--- src/rtl/uart_tx_arbiter.sv ---
// uart_tx_arbiter: round-robin arbiter handing one byte at a time from four requesters
// to a UART transmitter. Define UART_ARB_LOCK_EN to let the owner hold its grant.
module uart_tx_arbiter (
  input  logic        clk,
  input  logic        rst,
  input  logic [3:0]  req,
  input  logic [31:0] req_data,
  input  logic [3:0]  req_lock,
  input  logic        tx_busy,
  output logic [3:0]  ack,
  output logic [3:0]  grant,
  output logic [7:0]  tx_data,
  output logic        tx_latch,
  output logic        arb_busy
);

  // state      | meaning
  // IDLE       | no transfer; arbitrate once tx_busy=0
  // LATCH      | tx_latch strobe for the granted byte
  // WAIT_START | wait up to 4 cycles for tx_busy, then re-strobe
  // WAIT_DONE  | byte accepted; wait for tx_busy to fall
  typedef enum logic [1:0] {IDLE, LATCH, WAIT_START, WAIT_DONE} state_t;

  localparam logic [1:0] RETRY_LOAD = 2'd3;

  state_t     state_q;
  logic [3:0] ack_q, grant_q;
  logic [7:0] tx_data_q;
  logic       tx_latch_q, arb_busy_q;
  logic [1:0] owner_q, last_q, retry_q;

  logic [3:0] elig;
  logic       release_hold, keep_grant;
  logic       win_found;
  logic [1:0] win_idx, cand;

`ifdef UART_ARB_LOCK_EN
  logic held;
  // a retained grant lives only in IDLE; it narrows eligibility to the owner
  assign held         = (state_q == IDLE) && (grant_q != 4'b0000);
  assign elig         = held ? (req & grant_q) : req;
  assign release_hold = held && !req_lock[owner_q];
  assign keep_grant   = req_lock[owner_q];
`else
  logic unused_lock;
  assign unused_lock  = ^req_lock;
  assign elig         = req;
  assign release_hold = 1'b0;
  assign keep_grant   = 1'b0;
`endif

  always_comb begin
    win_found = 1'b0;
    win_idx   = 2'd0;
    cand      = 2'd0;
    for (int k = 1; k <= 4; k++) begin
      cand = last_q + 2'(k);
      if (!win_found && elig[cand]) begin
        win_found = 1'b1;
        win_idx   = cand;
      end
    end
  end

  always_ff @(posedge clk) begin
    if (rst) begin
      state_q    <= IDLE;
      ack_q      <= 4'b0000;
      grant_q    <= 4'b0000;
      tx_data_q  <= 8'h00;
      tx_latch_q <= 1'b0;
      arb_busy_q <= 1'b0;
      owner_q    <= 2'd0;
      last_q     <= 2'd3;
      retry_q    <= 2'd0;
    end else begin
      ack_q      <= 4'b0000;
      tx_latch_q <= 1'b0;
      case (state_q)
        IDLE: begin
          if (release_hold) begin
            grant_q <= 4'b0000;
          end else if (!tx_busy && win_found) begin
            owner_q    <= win_idx;
            grant_q    <= 4'b0001 << win_idx;
            tx_data_q  <= req_data[{win_idx, 3'b000} +: 8];
            tx_latch_q <= 1'b1;
            arb_busy_q <= 1'b1;
            state_q    <= LATCH;
          end
        end
        LATCH: begin
          retry_q <= RETRY_LOAD;
          state_q <= WAIT_START;
        end
        WAIT_START: begin
          if (tx_busy) begin
            ack_q   <= 4'b0001 << owner_q;
            last_q  <= owner_q;
            state_q <= WAIT_DONE;
          end else if (retry_q == 2'd0) begin
            tx_latch_q <= 1'b1;
            state_q    <= LATCH;
          end else begin
            retry_q <= retry_q - 2'd1;
          end
        end
        WAIT_DONE: begin
          if (!tx_busy) begin
            arb_busy_q <= 1'b0;
            state_q    <= IDLE;
            if (!keep_grant) grant_q <= 4'b0000;
          end
        end
        default: state_q <= IDLE;
      endcase
    end
  end

  assign ack      = ack_q;
  assign grant    = grant_q;
  assign tx_data  = tx_data_q;
  assign tx_latch = tx_latch_q;
  assign arb_busy = arb_busy_q;

endmodule

--- config.mk ---
export PLATFORM = ihp-sg13g2
export DESIGN_NAME = uart_tx_arbiter
export DESIGN_NICKNAME = d
export VERILOG_FILES = /design/src/rtl/uart_tx_arbiter.sv
export SDC_FILE = /design/constraint.sdc
export NUM_CORES = 1
export LEC_CHECK = 0
export BUFFER_PORTS_ARGS = -buffer_cell sg13g2_buf_2
export CAP_MARGIN = 25
export CORE_UTILIZATION = 40
export DETAILED_ROUTE_END_ITERATION = 10
export GPL_TIMING_DRIVEN = 0
export PLACE_DENSITY = 0.79
export SLEW_MARGIN = 20
export SYNTH_ARGS = -nofsm -noshare
export SYNTH_HDL_FRONTEND = slang
export SYNTH_SLANG_ARGS = --single-unit
--- constraint.sdc ---
create_clock -name clk -period 1.67 [get_ports clk]
set_input_delay 0.0835 -clock clk [delete_from_list [all_inputs] [get_ports clk]]
set_output_delay 0.0835 -clock clk [all_outputs]
set_load 0.01 [all_outputs]
==> results of run 1 <==
==> sequential cells by signal, indices dropped and copies added, names as in the netlist <==
name / cells
ack: 4
arb_busy: 1
grant: 4
last_q: 2
owner_q: 2
retry_q: 2
state_q: 2
tx_data: 8
tx_latch: 1
==> metrics by stage <==
stage	utilization	power (mW)	hold slack [ns]
6_report	0.542	1.43	0.0479
5_1_grt	0.542	1.50	0.0400
4_1_cts	0.542	1.44	0.0394
3_5_place_dp	0.529	1.20	0.250
3_3_place_gp	0.519	1.18	0.252
2_1_floorplan	-	1.08	0.144
==> power groups by stage <==
| stage | clock (mW) | sequential [mW] | combinational [mW] |
|---|---|---|---|
| CTS | 0.251 | 0.928 | 0.259 |
| global route | 0.278 | 0.931 | 0.287 |
| finish | 0.243 | 0.928 | 0.260 |
| global placement | 0 | 0.938 | 0.239 |
| detailed placement | 0 | 0.939 | 0.258 |
| floorplan | 0 | 0.942 | 0.142 |
==> path summary, 6_finish.rpt <==
path | from | to | slack [ns] | cells past startpoint
hold / removal | rst | tx_latch$_SDFF_PP0_ | 0.05 | 2
setup / recovery | last_q[1]$_SDFFE_PP1P_ | tx_data[2]$_SDFFE_PP0P_ | 0.14 | 7
hold reg to reg | grant[3]$_SDFFE_PP0P_ | grant[3]$_SDFFE_PP0P_ | 0.30 | 2
setup reg to reg | last_q[1]$_SDFFE_PP1P_ | tx_data[2]$_SDFFE_PP0P_ | 0.14 | 7
==> cell usage in the layout (no fill, tap or decap), types with 5 or more instances in the layout <==
| cell | netlist | layout |
|---|---|---|
| nor2_1 | 16 | 16 |
| a21oi_1 | 16 | 16 |
| o21ai_1 | 15 | 15 |
| a221oi_1 | 9 | 9 |
| tiehi | 1 | 26 |
| buf_4 | 0 | 5 |
| buf_2 | 3 | 59 |
| mux2_1 | 6 | 6 |
| and2_1 | 5 | 5 |
| dfrbpq_1 | 26 | 26 |
| nor3_1 | 5 | 5 |
| inv_1 | 22 | 24 |
| buf_1 | 4 | 13 |
| nand2_1 | 16 | 16 |
| a22oi_1 | 5 | 5 |
==> final cells by class <==
cell class | count | area share
tie cells | 26 | 0.0541
plain buffers | 8 | 0.0229
inverters | 22 | 0.0343
clock buffers | 5 | 0.0208
clock inverters | 2 | 0.00312
repair buffers | 65 | 0.164
flip-flops and latches | 26 | 0.365
multi-input cells | 115 | 0.335
==> metal layers <==
metal | GRT usage | vias up | wire length, um
Metal3 | 0.0975 | 22 | 2670
Metal2 | 0.160 | 632 | 3140
Metal5 | 0 | - | 0
Metal1 | - | 776 | -
Metal4 | 0 | 0 | 128
==> logic make-up after synthesis <==
kind of cell | synth area share
AO/OA/AOI/OAI | 0.196
buffers and inverters | 0.0753
multiplexers | 0.0637
other | 0.00274
AND/OR/NAND/NOR | 0.181
flip-flops | 0.481
==> metrics, run 1 <==
status completed; vias in the first global route around 1500; post-CTS setup buffer count 0; CP cell instances mux2_2 > and2_1 > a221oi_1 > buf_8 > buf_1 > a21oi_1 > a221oi_1; clock root buffer buf_4; crit-path max FO 8; placer congestion estimate 0.528; Data required, critical path between 1.5 and 2 ns; Die Wd ~120 um; max-fanout violation count 0; DP Area approximately 0.0034 mm^2; mapped cell area between 0.002 and 0.003 mm^2; clock network power share 0.170; Sum Neg Setup Slack 0 ns; top cells by area, synth dfrbpq_1 48%, a21oi_1 5.5%, o21ai_1 5.1%, a221oi_1 4.9%, inv_1 4.5%; Tot GR Track Use 0.0622; Sequential Area 0.00127 mm^2; first-pass iteration count of the detailed router 4; critical path launch point type flip-flop; routed wire length a little under 6000 um; Worst EP arrival around 1.6 ns; clock skew between 0.001 and 0.0015 ns; CTS-repair resized insts 0; Slew headroom 0.856; Starting DRT DRC Count slightly below 70; Place WS 0.162 ns; Routed Antenna Nets 0; leakage power about 200 nW; Inserted Diodes 0; initial antenna violation count 0; worst hold path class in -> reg; DPL Wire Length about 5000 um; Longest Clk Path Bufs 2; Power Density between 400 and 500 mW/mm^2; WL/cell between 20 and 25 um; max incr delay on CP about 0.25 ns; RSZ-0062 raised after global routing false; final setup vio count 0; leading area contributor after synthesis dfrbpq_1; area of the multi-input gates between 0.001 and 0.0015 mm^2; Primary FF master, synth dfrbpq_1; global-route wire length before repair between 9000 and 10000 um; clock-pin slew on the worst setup and hold paths ~0.050 ns; measured slew at the worst slew-check pin 0.360 ns; Psw 0.292 mW; top-count cell post-synth dfrbpq_1; Critical-path top delay cell dfrbpq_1; Initial Utilization 0.412; max-slew violation count 0; most frequent cells after synthesis 26 x dfrbpq_1, 22 x inv_1, 16 x a21oi_1, 16 x nand2_1, 16 x nor2_1; PortBufs 56; routed vias/inst ~5.3; register area share after synthesis 0.481; # DRC 0; sw frac 0.204; flops & latches, synth 26; synth warn 1; Sink Count 26; peak supply drop approximately 4000 uV; total CTS buffers 5; CP bufs+invs 2; die footprint about 0.014 mm^2; layout net count ~310; dpl cells about 260; Core Rows 21; Internal Power around 1.1 mW; Peak Freq 652 MHz; CTS tree done; worst skew pair latency between 0.15 and 0.2 ns; cells after synthesis roughly 170; average size of a mapped cell 15.4 um^2; Synth top area share 0.481; Worst Setup End Kind flip-flop; Finished Cell Area approximately 0.0035 mm^2; fin crit share 0.918; minimum clock period 1.53 ns; post-synthesis cell type count 27; combinational share of power 0.182; Core ar. between 0.006 and 0.007 mm^2; post-route non-filler standard cell count between 200 and 300; sequential share of power 0.648; GRT overflow 0; via count around 1400; IO Pins 61; Hold Violations, Final 0; cell family with most CP delay compound AO/OA/AOI/OAI gates; H-tree depth 2; cts-stage hold buffer count 0; Layout area overhead 31.6%; fraction of layout instances using a drive strength above 1 0.268; final-layout fill cell count 368; Most common cell on crit path a221oi_1; Max-Cap Viols 0; tap cells 0; critical path class reg -> reg; final worst slack 0.137 ns; largest net degree at the start of global routing 9; Die Y approximately 120 um
(Power assumes the default switching activity.)
==> run 2: changes to the inputs <==
Settings changed: CTS_BUF_LIST set to sg13g2_buf_8.
==> run 2 against run 1 <==
Against the previous run: utilization grew 0.70 points; clock skew is essentially flat; critical endpoint unchanged; global-route usage is 0.10 points lower; non-clock buffer count stayed put; first-iteration DRC count rose by 15%; sequential share of layout area down 0.47 points.
==> metrics, run 2 (synthesis results as in run 1) <==
status completed; CTS-repair resized insts 0; Peak Freq roughly 660 MHz; Die Wd around 120 um; Psw 0.306 mW; largest net degree at the start of global routing 9; combinational share of power 0.167; IO Pins about 60; routed wire length roughly 6000 um; RSZ-0062 raised after global routing false; # DRC 0; Final Core Density 0.549; clock network power share 0.235; Worst EP arrival about 1.5 ns; Layout area overhead 33.3%; Internal Power 1.25 mW; Core Rows 21; Power Density roughly 440 mW/mm^2; worst skew pair latency roughly 0.14 ns; Longest Clk Path Bufs 2; CTS tree done; Critical-path top delay cell dfrbpq_1; H-tree depth 2; clock-pin slew on the worst setup and hold paths ~0.03 ns; max incr delay on CP between 0.2 and 0.25 ns; critical path launch point type flip-flop; fin crit share 0.911; Max-Cap Viols 0; Sink Count 26; Die Y roughly 120 um; tap cells 0; Inserted Diodes 0; sequential share of power 0.598; peak supply drop about 4200 uV; die footprint between 0.01 and 0.015 mm^2; first-pass iteration count of the detailed router 4; global-route wire length before repair ~9400 um; most frequent cells in the layout 59 x buf_2, 26 x dfrbpq_1, 26 x tiehi, 24 x inv_1; DPL Wire Length around 4900 um; post-CTS setup buffer count 0; CP cell instances mux2_2 > and2_1 > a221oi_1 > buf_8 > buf_1 > a21oi_1 > a221oi_1; WL Metal3 about 2700 um; Data required, critical path between 1.5 and 2 ns; Worst Setup End Kind flip-flop; fraction of layout instances using a drive strength above 1 0.268; Routed Antenna Nets 0; routed vias/inst approximately 5.4; clock root buffer buf_8; Most common cell on crit path a221oi_1; Core ar. 0.00644 mm^2; PortBufs 56; leakage power roughly 200 nW; Hold Violations, Final 0; minimum clock period 1.52 ns; clock skew between 0.0008 and 0.0009 ns; crit-path max FO 8; commonest non-fill, non-tap cell in the layout buf_2; Sum Neg Setup Slack 0 ns; max-slew violation count 0; Reg2Reg Setup Slack between 0.1 and 0.15 ns; initial antenna violation count 0; worst hold path class in -> reg; Metal4 routed WL roughly 100 um; max-fanout violation count 0; final total power around 1.6 mW; placer congestion estimate 0.528; wire length on Metal2 ~3100 um; via count between 1000 and 1500; max reg flops 8; sw frac 0.196; Tot GR Track Use 0.0612; layout net count 312; cts-stage hold buffer count 0; GRT overflow 0; vias in the first global route between 1500 and 2000; Starting DRT DRC Count 78; Slew headroom 0.856; measured slew at the worst slew-check pin roughly 0.36 ns; WL/cell around 22 um; Initial Utilization 0.412; total CTS buffers 5; final setup vio count 0; critical path class reg -> reg
-- run 2: cell types whose count changed in the layout (fill, tap and decap cells not counted) --
cell / previous run / this run
buf_8: 1 / 6
buf_4: 5 / 0
-- run 2: cell type report --
cell class	instances	area, um^2
plain buffers	8	79.8
multi-input cells	115	1170
repair buffers	65	573
flip-flops and latches	26	1270
clock buffers	5	118
tie cells	26	189
fillers	362	2900
clock inverters	2	10.9
inverters	22	120
-- run 2: per-stage QoR --
stage	hold WS, ns	std cells	cell area (um^2)	setup slack, ns
floorplan	0.144	197	2830	0.488
global placement	0.252	253	3340	0.352
detailed placement	0.250	262	3410	0.162
CTS	0.0980	269	3530	0.156
global route	0.104	269	3530	0.0377
finish	0.106	269	3530	0.148
-- run 2: critical path, delay by kind of cell (launching register included) --
family / cells / cell delay [ns]
and+or+nand+nor: 1 / 0.08
buffers and inverters: 2 / 0.33
muxes: 1 / 0.21
AOI/OAI and AO/OA: 3 / 0.50
DFF: 1 / 0.24
-- run 2: worst paths after layout --
| check | start | endpoint | cells after the start |
|---|---|---|---|
| worst max-delay path | last_q[1]$_SDFFE_PP1P_ | tx_data[2]$_SDFFE_PP0P_ | 7 |
| worst min-delay path | rst | tx_latch$_SDFF_PP0_ | 2 |
| worst max register to register | last_q[1]$_SDFFE_PP1P_ | tx_data[2]$_SDFFE_PP0P_ | 7 |
| worst min register to register | grant[3]$_SDFFE_PP0P_ | grant[3]$_SDFFE_PP0P_ | 2 |
-- run 2: per-layer routing --
metal | vias to the layer above | global-route usage | share of wire
Metal4 | 2 | 0 | 0.018
Metal1 | 778 | - | -
Metal3 | 22 | 0.0975 | 0.46
Metal2 | 639 | 0.155 | 0.53
Metal5 | - | 0 | 0.00084
-- run 2: power groups by stage --
stage                     clock network, mW  registers (mW)  logic [mW]
after CTS                             0.377           0.932       0.260
after global placement                    0           0.938       0.239
after global routing                  0.403           0.936       0.287
after floorplan                           0           0.942       0.142
final                                 0.366           0.932       0.261
after detailed placement                  0           0.939       0.258
==> run 3: changes to the inputs <==
Settings changed: ABC_AREA set to 1, PLACE_DENSITY 0.79 to 0.77.
==> run 3 against run 2 <==
Against the previous run: synthesized area increased by 16%; register-to-register slack got worse by 0.02 ns; sequential power increased by 7.0%; first-iteration DRC count decreased by 24%; sequential share of layout area decreased by 4.4 points; non-clock buffer count increased by 5; design area increased by 14%; wire length increased by 14%; utilization increased by 0.66 points; clock power increased by 3%; final cell count increased by 26%; via count increased by 19%; critical endpoint unchanged.
==> metrics, run 3 <==
leading area contributor after synthesis dfrbpq_1; worst skew pair latency 0.14 ns; Die Wd between 100 and 150 um; Max-Cap Viols 0; PortBufs 56; Starting DRT DRC Count ~60; initial antenna violation count 0; Sink Count 26; measured slew at the worst slew-check pin 0.224 ns; first-pass iteration count of the detailed router 4; crit-path max FO 8; WHS Endpoint tx_data[7]$_SDFFE_PP0P_; most frequent cells in the layout 60 x buf_2, 52 x nand2_1, 29 x nand3_1, 26 x tiehi, 25 x dfrbpq_1; Internal Power approximately 1.4 mW; GRT overflow 0; vias in the first global route between 1500 and 2000; post-synthesis compound-gate area fraction 0.107; leakage power between 200 and 250 nW; critical path class reg -> reg; sw frac 0.265; mapped cell area 0.00307 mm^2; flops & latches, synth 26; area of the multi-input gates roughly 0.0016 mm^2; Finished Cell Area just over 0.004 mm^2; status completed; Primary FF master, synth dfrbpq_1; peak supply drop about 3200 uV; portion of netlist area occupied by mux cells 0; Worst EP arrival ~1.6 ns; # DRC 0; cells after synthesis ~240; IO Pins a little over 60; Longest Clk Path Bufs 2; tap cells 0; top-count cell post-synth nand2_1; via count 1710; commonest non-fill, non-tap cell in the layout buf_2; routed wire length roughly 6700 um; final-layout fill cell count 445; Die Y between 100 and 150 um; hold depth 3; reg-to-reg critical path startpoint last_q[0]$_SDFFE_PP1P_; die footprint about 0.015 mm^2; global-route wire length before repair roughly 11000 um; WL/cell approximately 20 um; hold_ws ~0.16 ns; Reg2Reg Setup Slack roughly 0.13 ns; Hold Violations, Final 0; clock root buffer buf_8; Routed Antenna Nets 0; clock-pin slew on the worst setup and hold paths about 0.030 ns; post-synthesis cell type count 26; final setup vio count 0; placer congestion estimate ~0.56; sequential share of power 0.508; clock skew roughly 0.0032 ns; Slew headroom 0.911; fraction of layout instances using a drive strength above 1 0.282; combinational share of power 0.300; max reg flops 8; Psw between 0.5 and 0.6 mW; minimum clock period about 1.5 ns; DP Area 0.00382 mm^2; synth warn 1; register area share after synthesis 0.414; reg-to-reg endpoint tx_data[2]$_SDFFE_PP0P_; max-slew violation count 0; DPL Wire Length 5490 um; Place WS -0.142 ns; Tot GR Track Use 0.0608; Core Rows 22; fin crit share 0.920; Worst Setup End Kind flip-flop; dpl cells between 300 and 400; H-tree depth 2; R2R cell count 14; RSZ-0062 raised after global routing false; Sequential Area ~0.0013 mm^2; Initial Utilization 0.423; Layout area overhead 31.3%; combinational family with the most area after synthesis simple AND/OR/NAND/NOR gates; worst hold path class in -> reg; average size of a mapped cell ~13 um^2; critical path launch point type flip-flop; Peak Freq 651 MHz; routed vias/inst around 5.0; top cells by area, synth dfrbpq_1 41%, nand2_1 12%, nand3_1 8.6%, a21oi_1 6.2%, nor2_1 5.2%; layout net count 383; simple-gate share of the synthesized area 0.388; Synth top area share 0.414; Core ar. 0.00726 mm^2; most frequent cells after synthesis 52 x nand2_1, 29 x nand3_1, 26 x dfrbpq_1; Worst Hold Launch rst; Inserted Diodes 0; post-route non-filler standard cell count 340; largest net degree at the start of global routing 9; clock network power share 0.192; Data required, critical path 1.69 ns; XOR/XNOR Fraction of Synth Area 0.00945; final worst slack between 0.1 and 0.15 ns; CTS tree done; Power Density approximately 490 mW/mm^2; max-fanout violation count 0; total CTS buffers 5
## run 3: cell types whose count changed after synthesis, moves of 4 or more
cell	before	now
nand2_1	16	52
nand3_1	2	29
nor2b_1	1	14
nand2_2	0	12
a221oi_1	9	0
mux2_1	6	0
nor2_1	16	22
a21oi_1	16	21
and2_1	5	0
o21ai_1	15	10
nor2_2	0	4
## run 3: worst max path at each step
| stage | from | to | cells after the start |
|---|---|---|---|
| global route | last_q[0]$_SDFFE_PP1P_ | tx_data[5]$_SDFFE_PP0P_ | 15 |
| global placement | last_q[0]$_SDFFE_PP1P_ | tx_data[2]$_SDFFE_PP0P_ | 12 |
| CTS | last_q[0]$_SDFFE_PP1P_ | tx_data[3]$_SDFFE_PP0P_ | 15 |
| detailed placement | last_q[0]$_SDFFE_PP1P_ | tx_data[2]$_SDFFE_PP0P_ | 14 |
| finish | last_q[0]$_SDFFE_PP1P_ | tx_data[2]$_SDFFE_PP0P_ | 14 |
| floorplan | last_q[0]$_SDFFE_PP1P_ | tx_data[1]$_SDFFE_PP0P_ | 12 |
## run 3: critical path: stages (launching register included)
cell      delay (ns)
dfrbpq_2        0.21
buf_1           0.09
buf_1           0.07
nand2_1         0.05
nand2_2         0.08
nor2_2          0.09
nand3_1         0.11
o21ai_1         0.16
nor2b_2         0.08
nand2_2         0.08
buf_2           0.10
buf_4           0.12
a21oi_1         0.04
nor2b_1         0.08
nor2_1          0.06
## run 3: logic make-up after synthesis
logic type | Yosys count
compound gates | 35
xor+xnor | 2
buf+inv | 31
flops | 26
other cells | 1
simple gates | 142
## run 3: routing by layer
layer	up-vias	track usage	wire [um]
Metal1	964	-	-
Metal2	732	0.152	3700
Metal3	14	0.0978	2980
Metal4	0	0	50
Metal5	-	0	0
## run 3: layout make-up
class,instances,share of cell area
multi-input combinational,179,0.384
inverter,24,0.0346
clock buffer,5,0.0292
sequential,26,0.316
clock inverter,2,0.00270
tie,26,0.0468
buffer,7,0.0252
timing repair buffer,71,0.161
## run 3: power groups by stage
stage	clock (mW)	sequential [mW]	combinational, mW
4_1_cts	0.388	0.999	0.565
2_1_floorplan	0	1.01	0.364
3_5_place_dp	0	1.01	0.558
5_1_grt	0.410	1.01	0.655
6_report	0.377	0.997	0.590
3_3_place_gp	0	1.00	0.529
## run 3: stage by stage
step / setup TNS [ns] / util / total power, mW
2_1_floorplan: 0 / - / 1.37
3_3_place_gp: 0 / 0.518 / 1.53
3_5_place_dp: -1.31 / 0.526 / 1.56
4_1_cts: 0 / 0.545 / 1.95
5_1_grt: 0 / 0.555 / 2.07
6_report: 0 / 0.555 / 1.96
## run 3: what timing repair did
action | CTS | global route
pin swaps | 1 | 3
gates resized for setup | 5 | 6
hold buffers | 0 | 0
endpoints found under the setup margin | 13 | 13
setup buffers | 0 | 7
